## src/rtl/pinst_dispatch.sv

```systemverilog
// pinst_dispatch: instruction FIFO and one-at-a-time issue stage toward the array controller,
// with a watchdog that flags a controller that never signals completion.
module pinst_dispatch #(
    parameter int INST_W = 64,
    parameter int DEPTH  = 4,
    parameter int TO_W   = 8
) (
    input  logic                       clk,
    input  logic                       reset,
    input  logic [INST_W-1:0]          in_inst,
    input  logic                       in_valid,
    output logic                       in_ready,
    input  logic                       flush,
    output logic [INST_W-1:0]          inst,
    output logic                       load,
    input  logic                       next,
    output logic                       busy,
    output logic [$clog2(DEPTH):0]     count,
    output logic                       timeout_err
);
    localparam int AW = $clog2(DEPTH);
    localparam int CW = AW + 1;

    typedef enum logic {IDLE, WAIT} state_t;

    state_t              state_q, state_d;
    logic [INST_W-1:0]   mem_q [DEPTH];
    logic [AW-1:0]       wr_q, rd_q;
    logic [CW-1:0]       cnt_q;
    logic [INST_W-1:0]   inst_q;
    logic                load_q;
    logic [TO_W-1:0]     wdog_q, wdog_d;
    logic                err_q, err_d;
    logic                push, issue;

    // ready looks only at the registered count, so a full FIFO stays blocked during its pop cycle
    assign in_ready = (cnt_q != CW'(DEPTH)) && !flush;
    assign push     = in_valid && in_ready;
    assign issue    = (state_q == IDLE) && (cnt_q != '0) && !flush;

    always_comb begin
        state_d = state_q;
        wdog_d  = wdog_q;
        err_d   = err_q;
        if (state_q == IDLE) begin
            if (issue) begin
                state_d = WAIT;
                wdog_d  = '0;
            end
        end else if (next) begin
            state_d = IDLE;
        end else if (wdog_q == '1) begin
            state_d = IDLE;
            err_d   = 1'b1;
            wdog_d  = '0;
        end else begin
            wdog_d = wdog_q + 1'b1;
        end
    end

    always_ff @(posedge clk) begin
        if (reset) begin
            state_q <= IDLE;
            wr_q    <= '0;
            rd_q    <= '0;
            cnt_q   <= '0;
            inst_q  <= '0;
            load_q  <= 1'b0;
            wdog_q  <= '0;
            err_q   <= 1'b0;
        end else begin
            state_q <= state_d;
            wdog_q  <= wdog_d;
            err_q   <= err_d;
            load_q  <= issue;
            if (issue) inst_q <= mem_q[rd_q];
            if (push) wr_q <= wr_q + 1'b1;
            if (flush) begin
                cnt_q <= '0;
                rd_q  <= wr_q;
            end else begin
                cnt_q <= cnt_q + CW'(push) - CW'(issue);
                rd_q  <= rd_q + AW'(issue);
            end
        end
    end

    always_ff @(posedge clk) begin
        if (push) mem_q[wr_q] <= in_inst;
    end

    assign inst        = inst_q;
    assign load        = load_q;
    assign busy        = (state_q == WAIT);
    assign count       = cnt_q;
    assign timeout_err = err_q;
endmodule
```

## config.mk

```make
export PLATFORM = asap7
export DESIGN_NAME = pinst_dispatch
export DESIGN_NICKNAME = d
export VERILOG_FILES = /design/src/rtl/pinst_dispatch.sv
export SDC_FILE = /design/constraint.sdc
export NUM_CORES = 1
export LEC_CHECK = 0
export CORE_UTILIZATION = 55
export CORNER = WC
export CTS_CLUSTER_DIAMETER = 5
export DETAILED_ROUTE_END_ITERATION = 12
export DONT_BUFFER_PORTS = 1
export GPL_TIMING_DRIVEN = 0
export HOLD_SLACK_MARGIN = 3.0
export PLACE_DENSITY = 0.8
export SLEW_MARGIN = 10
export SYNTH_ARGS = -nofsm -noshare
export SYNTH_HDL_FRONTEND = slang
export SYNTH_SLANG_ARGS = --single-unit
```

## constraint.sdc

```tcl
# times in ps, capacitances in fF
create_clock -name clk -period 480 [get_ports clk]
set_clock_uncertainty 5 [all_clocks]
set_input_delay 24 -clock clk [delete_from_list [all_inputs] [get_ports clk]]
set_output_delay 24 -clock clk [all_outputs]
set_load 1 [all_outputs]
```

==> impl_metrics.csv, run 1 <==
group,metric,value,unit
grt,grt_overflow,0,
final_layout,final_nets,2282,
synth,synth_nets,1803,
job,drv_cap,0,
sta,finalHoldViolations,0,
clock_tree,clockBufferDepth,3,
sta,worst_pin_slew,130,ps
pwr,total_power,1950,uW
worst_setup_path,critPathLaunchType,"register",
floorplan,initial_utilization,0.557,
worst_setup_path,reg2reg_depth,7,
detailed_routing,route.detailed.drc,0,
sta,period_share,0.977,
worst_setup_path,cp.required,601,ps
final_layout,ff_latch_area,98.6,sq um
final_layout,fillers,1866,
synth,ys.flop_type,"DFFHQNx1",
synth,synthesis.area,218,sq um
synth,synthCells,1733,
floorplan,pin_count,140,
final_layout,instances_no_fill,2391,
worst_setup_path,arrival,590,ps
worst_setup_path,crit_start,"count[1]$_SDFF_PP0_",
detailed_routing,drt-initial-drc-count,386,
final_layout,multiInputGateArea,94.8,sq um
synth,avgSynthCellArea,0.126,sq um
hold_path,worstHoldStart,"in_inst[20]",
sta,rsz0062_at_grt,"no",
detailed_routing,avgRoutedWirePerCell,2.28,um
clock_tree,ctsHtreeMaxLevel,2,
clock_tree,clkLatencyLatePin,154,ps
grt,grt_first_pass_wirelength,8.29,mm
synth,netlist.area_leader.share,0.452,
clock_tree,cts_buffers,47,
synth,yosys_warnings,1,
final_layout,area.growth.synth_to_final,22.1,%
synth,synth_area_leaders,"DFFHQNx1 (45%), AO21x1 (13%), OA211x2 (7.3%)",
detailed_routing,firstDrtPassIters,4,
pwr,vdd.ir_drop.worst,0.00267,V
detailed_routing,vias,17552,
placed_design,gp_congestion,0.554,
grt,grtUsageTotal,0.134,
final_layout,post-route-util,0.680,
final_layout,drive_above_1_share,0.395,
clock_tree,cts_tree,"done",
floorplan,fp.dieH,21.9,um
sta,setup_viol,0,
synth,ys_ff_latch,338,
final_layout,diodes,0,
sta,slew_headroom,0.595,
detailed_routing,drt_wl_total,5.45,mm
worst_setup_path,critPathMaxFanout,10,
sta,drv_slew,0,
synth,ys_seq_area_frac,0.452,
synth,yosysTopAreaCell,"DFFHQNx1",
hold_path,worstHoldPathCells,6,
placed_design,port-buffer-count,0,
run_status,run_status,"completed",
detailed_routing,vias_per_cell,7.34,
hold_path,hold_end,"mem_q[0][20]$_DFFE_PP_",
worst_setup_path,r2r-end,"inst[2]$_SDFFE_PP0P_",
detailed_routing,postRouteAntennaNets,0,
floorplan,core-area,392,sq um
sta,clock.fmax,2.13,GHz
clock_tree,clkTransAtPathRegs,22,ps
placed_design,post-place-cells,1879,
synth,synth_cell_types,35,
synth,async_flop_share,0,
clock_tree,cts-root-buf,"BUFx4",
hold_path,hold_path.class,"primary input to register",
floorplan,rows,73,
pwr,p_per_area,7320,mW/mm^2
floorplan,chipWidth,21.9,um
clock_tree,clock-sinks,338,
worst_setup_path,r2r_setup_slack,11,ps
placed_design,hpwlAfterDp,3.42,mm
sta,fin_crit,469,ps
worst_setup_path,path_class,"register to register",
floorplan,die_area,480,sq um
grt,grt_pass1_vias,16247,
pwr,p_leak,3.42,uW
grt,grt_max_degree,12,
worst_setup_path,worstSetupEndpointType,"register",
worst_setup_path,r2r-start,"count[1]$_SDFF_PP0_",
## power breakdown
group | internal, uW | switching (uW) | total [uW] | leakage (uW)
registers | 850 | 76.6 | 927 | 0.938
logic | 239 | 175 | 416 | 2.26
clock network | 353 | 252 | 606 | 0.222
## worst max-delay path, stage by stage, from the launching register on
cell,delay [ps]
DFFHQNx1,97
BUFx2,51
NAND3x1,48
AND3x1,65
BUFx4f,51
BUFx3,52
OA21x2,44
AO21x1,27
## routing by layer
layer | up-vias | track usage | wire length (um)
M1 | 6734 | - | -
M2 | 9274 | 0.294 | 1850
M3 | 1367 | 0.292 | 2750
M4 | 177 | 0.0346 | 698
M5 | 0 | 0.0260 | 150
M6 | 0 | 0 | 0
M7 | - | 0 | 0
## layout by cell type (no fill, tap or decap), types with 2 or more instances in the layout
cell      instances
INVx5             2
OR3x1             8
DFFHQNx1        338
BUFx2           526
INVx3             7
BUFx6f           10
BUFx4f           16
BUFx8            44
BUFx3            41
BUFx10            5
NOR2x1           73
OAI21x1           6
NAND2x1         131
AOI21x1          68
OA211x2         136
INVx1           267
OA21x2           68
XNOR2x2           2
AO21x1          323
NAND2x2           2
BUFx4             5
BUFx12f           3
OR4x1             2
OR2x2             4
AND2x2            3
AND4x1           66
AND3x1           72
AND2x4            2
## cell families after synthesis
logic type                 count (synthesis)  synth area share
xor gates and xnor gates                   2           0.00147
and+or+nand+nor                          368             0.155
AOI/OAI and AO/OA                        606             0.278
adders and majority gates                  1          0.000936
DFF                                      338             0.452
buffers and inverters                    418             0.113
## through the flow
stage / cell area (sq um) / hold WS [ps] / setup TNS [ps] / setup WS, ps
5_1_grt: 266 / 3.19 / 0 / 4.16
3_5_place_dp: 222 / 32.2 / -47.1 / -47.1
2_1_floorplan: 218 / 31.7 / -9.08 / -9.08
4_1_cts: 264 / -105 / 0 / 5.80
6_report: 266 / 12.7 / 0 / 11.1
3_3_place_gp: 222 / 32.1 / -40.7 / -40.7
## synthesized netlist by cell type, types with 3 or more instances
cell,count
DFFHQNx1,338
AO21x1,323
INVx1,267
OA211x2,136
NAND2x1,131
BUFx2,86
NOR2x1,74
AND3x1,72
AOI21x1,68
OA21x2,68
AND4x1,66
BUFx3,44
BUFx6f,10
OR3x1,8
BUFx4f,6
OAI21x1,6
OR2x2,4
AND2x2,3
## state kept, by name, summed over array words and instances (netlist names)
register	flops
timeout_err	1
load	1
mem_q	256
count	3
rd_q	2
wr_q	2
busy	1
inst	64
wdog_q	8
## area by class of cell
| cell class | count | area share |
|---|---|---|
| Tap cell | 146 | 0.0160 |
| Timing Repair Buffer | 430 | 0.118 |
| Multi-Input combinational cell | 977 | 0.356 |
| Clock inverter | 9 | 0.00378 |
| Buffer | 148 | 0.0490 |
| Inverter | 270 | 0.0446 |
| Clock buffer | 73 | 0.0426 |
| Sequential cell | 338 | 0.370 |
## what timing repair did
action / CTS / global route
hold buffers: 395 / 31
hold endpoints to repair: 270 / 30
setup buffers: 3 / 1
endpoints found under the setup margin: 1 / 2
gates resized for setup: 0 / 2
pin swaps: 1 / 1
## worst max path at each step
stage | to | slack [ps]
final | inst[2]$_SDFFE_PP0P_ | 11
after CTS | count[2]$_SDFF_PP0_ | 6
after global routing | inst[3]$_SDFFE_PP0P_ | 4
after global placement | count[2]$_SDFF_PP0_ | -41
after floorplan | count[2]$_SDFF_PP0_ | -9
after detailed placement | count[2]$_SDFF_PP0_ | -47
Power figures use the tool's default switching activity.
==> run 2: changes to the inputs <==
- ABC_AREA: not set -> 1
==> run 2 against run 1 <==
- setup slack lost 8.0 ps
- die area is 4.7% higher
- design area grew 4.0%
- critical path type unchanged
- largest cell class is now multi-input combinational cells
==> impl_metrics.csv, run 2 <==
group,metric,value,unit
pwr,total_power,2000,uW
sta,rsz0062_at_grt,"yes",
final_layout,final_common_cell,"BUFx2",
synth,synth-simple-area-share,0.219,
synth,yosysTopAreaCell,"DFFHQNx1",
grt,grtUsagem3,0.269,
synth,synth_most_common_cell,"DFFHQNx1",
synth,synth_comb_area_leader,"compound AO/OA/AOI/OAI gates",
synth,synth_cell_types,26,
worst_setup_path,r2r-start,"count[0]$_SDFF_PP0_",
hold_path,hold_path.class,"primary input to register",
final_layout,largest_reg_flops,256,
sta,worst_pin_slew,178,ps
final_layout,instances_no_fill,2471,
clock_tree,cts_buffers,45,
final_layout,post-route-util,0.672,
detailed_routing,avgRoutedWirePerCell,2.27,um
grt,grt_pass1_vias,17018,
final_layout,final_nets,2362,
worst_setup_path,arrival,595,ps
sta,finalHoldViolations,0,
final_layout,diodes,0,
placed_design,gp_congestion,0.576,
worst_setup_path,r2r-end,"mem_q[2][60]$_DFFE_PP_",
sta,fin_crit,477,ps
clock_tree,clkLatencyLatePin,150,ps
hold_path,worstHoldPathCells,6,
synth,synth_area_leaders,"DFFHQNx1 (43%), AO21x1 (13%), NAND2x1 (10%)",
grt,grtUsageTotal,0.134,
grt,grtUsagem4,0.0398,
floorplan,core-area,412,sq um
placed_design,post-place-cells,1961,
worst_setup_path,worstSetupEndpointType,"register",
sta,drv_slew,0,
pwr,p_leak,3.26,uW
sta,setup_viol,0,
synth,synthesis.area,229,sq um
synth,netlist.area_leader.share,0.430,
floorplan,fp.dieH,22.4,um
worst_setup_path,critPathLaunchType,"register",
floorplan,initial_utilization,0.556,
clock_tree,clkTransAtPathRegs,23,ps
final_layout,final_cell_mix,"BUFx2 (556), DFFHQNx1 (338), AO21x1 (328), NAND2x1 (263), OR3x1 (193)",
floorplan,die_area,503,sq um
hold_path,worstHoldStart,"in_inst[13]",
detailed_routing,firstDrtPassIters,4,
clock_tree,clock-sinks,338,
final_layout,area.growth.synth_to_final,20.8,%
grt,busiest_layer,"M2",
synth,synthCells,1811,
synth,synth_xor_area_frac,0.00210,
placed_design,port-buffer-count,0,
synth,ys_ff_latch,338,
worst_setup_path,critPathMaxFanout,10,
sta,period_share,0.994,
clock_tree,ctsHtreeMaxLevel,2,
floorplan,chipWidth,22.4,um
sta,clock.fmax,2.10,GHz
grt,grt_overflow,0,
pwr,vdd.ir_drop.worst,0.00293,V
synth,async_flop_share,0,
placed_design,hpwlAfterDp,3.70,mm
synth,ys_seq_area_frac,0.430,
sta,slew_headroom,0.444,
synth,synth_nets,1881,
job,drv_cap,0,
clock_tree,cts-root-buf,"BUFx4",
synth,synth_adder_area_share,0.000890,
synth,synth_compound_area_frac,0.267,
synth,ys.flop_type,"DFFHQNx1",
worst_setup_path,reg2reg_depth,8,
floorplan,rows,75,
clock_tree,cts_tree,"done",
placed_design,placed_area,234,sq um
grt,grt_util_m2,0.312,
grt,grt_max_degree,12,
grt,grt_first_pass_wirelength,8.76,mm
worst_setup_path,crit_start,"count[0]$_SDFF_PP0_",
detailed_routing,drt_wl_total,5.61,mm
worst_setup_path,path_class,"register to register",
detailed_routing,postRouteAntennaNets,0,
floorplan,pin_count,140,
final_layout,drive_above_1_share,0.336,
synth,yosys_warnings,1,
synth,avgSynthCellArea,0.127,sq um
detailed_routing,route.detailed.drc,0,
detailed_routing,drt-initial-drc-count,327,
detailed_routing,vias_per_cell,7.36,
pwr,p_per_area,7220,mW/mm^2
clock_tree,clockBufferDepth,3,
run_status,run_status,"completed",
worst_setup_path,r2r_setup_slack,3,ps
hold_path,hold_end,"mem_q[3][13]$_DFFE_PP_",
detailed_routing,vias,18178,
final_layout,final_area,277,sq um
final_layout,regMostFlops,"mem_q",
final_layout,fillers,2027,
synth,synthTopCellsByCount,"DFFHQNx1 (338), AO21x1 (328), NAND2x1 (263)",
worst_setup_path,cp.required,598,ps
sta,hold_ws,13.6,ps
==> run 2: cell type report <==
| cell class | instances | area [sq um] | share of cell area |
|---|---|---|---|
| plain buffers | 152 | 11.9 | 0.0429 |
| clock buffers | 70 | 10.7 | 0.0387 |
| clock inverters | 6 | 0.744 | 0.00268 |
| inverters | 154 | 6.82 | 0.0246 |
| multi-input cells | 1167 | 112 | 0.405 |
| flip-flops and latches | 338 | 98.6 | 0.356 |
| well taps | 150 | 4.37 | 0.0158 |
| repair buffers | 434 | 31.7 | 0.115 |
==> run 2: per-layer routing <==
metal  vias to the layer above  wire [um]
M1                        6994          -
M2                        9672       2030
M3                        1315       2700
M4                         191        704
M5                           4        177
M6                           2          1
M7                           -          1
==> run 2: metrics by stage <==
stage / setup WS [ps] / TNS (ps)
finish: 3.08 / 0
global route: -6.69 / -95.9
CTS: 0.800 / 0
detailed placement: -26.5 / -1171
global placement: -16.1 / -766
floorplan: 55.9 / 0
==> run 2: worst max-delay path by stage <==
stage,end,slack [ps],depth (start not counted)
after global placement,mem_q[3][52]$_DFFE_PP_,-16,7
after detailed placement,inst[39]$_SDFFE_PP0P_,-27,6
after CTS,mem_q[2][58]$_DFFE_PP_,0.8,8
final,mem_q[2][60]$_DFFE_PP_,3,8
after floorplan,count[2]$_SDFF_PP0_,56,7
after global routing,mem_q[2][58]$_DFFE_PP_,-7,8
==> run 2: cells by family after synthesis <==
group           after synthesis
fa+ha+maj                     1
simple gates                567
xor+xnor                      3
buf+inv                     306
compound gates              596
flops                       338
==> run 2: timing repair <==
item	in CTS	in global routing
pin swaps	2	1
endpoints found under the setup margin	185	230
hold endpoints to repair	283	18
resized for setup	1	0
setup buffers	5	5
hold buffers	409	15
==> run 2: worst max-delay path: stages (launching register included) <==
cell and delay, ps:
DFFHQNx1 103, NAND2x2 30, OAI21x1 43, NOR2x2 41, BUFx3 41, BUFx2 50
BUFx2 61, AO21x1 46, NAND2x1 22
==> run 2: power breakdown <==
part / total, uW / internal [uW] / switching, uW
Sequential: 948 / 869 / 78.0
Clock: 577 / 330 / 246
Combinational: 474 / 246 / 226
Total: 2000 / 1440 / 551
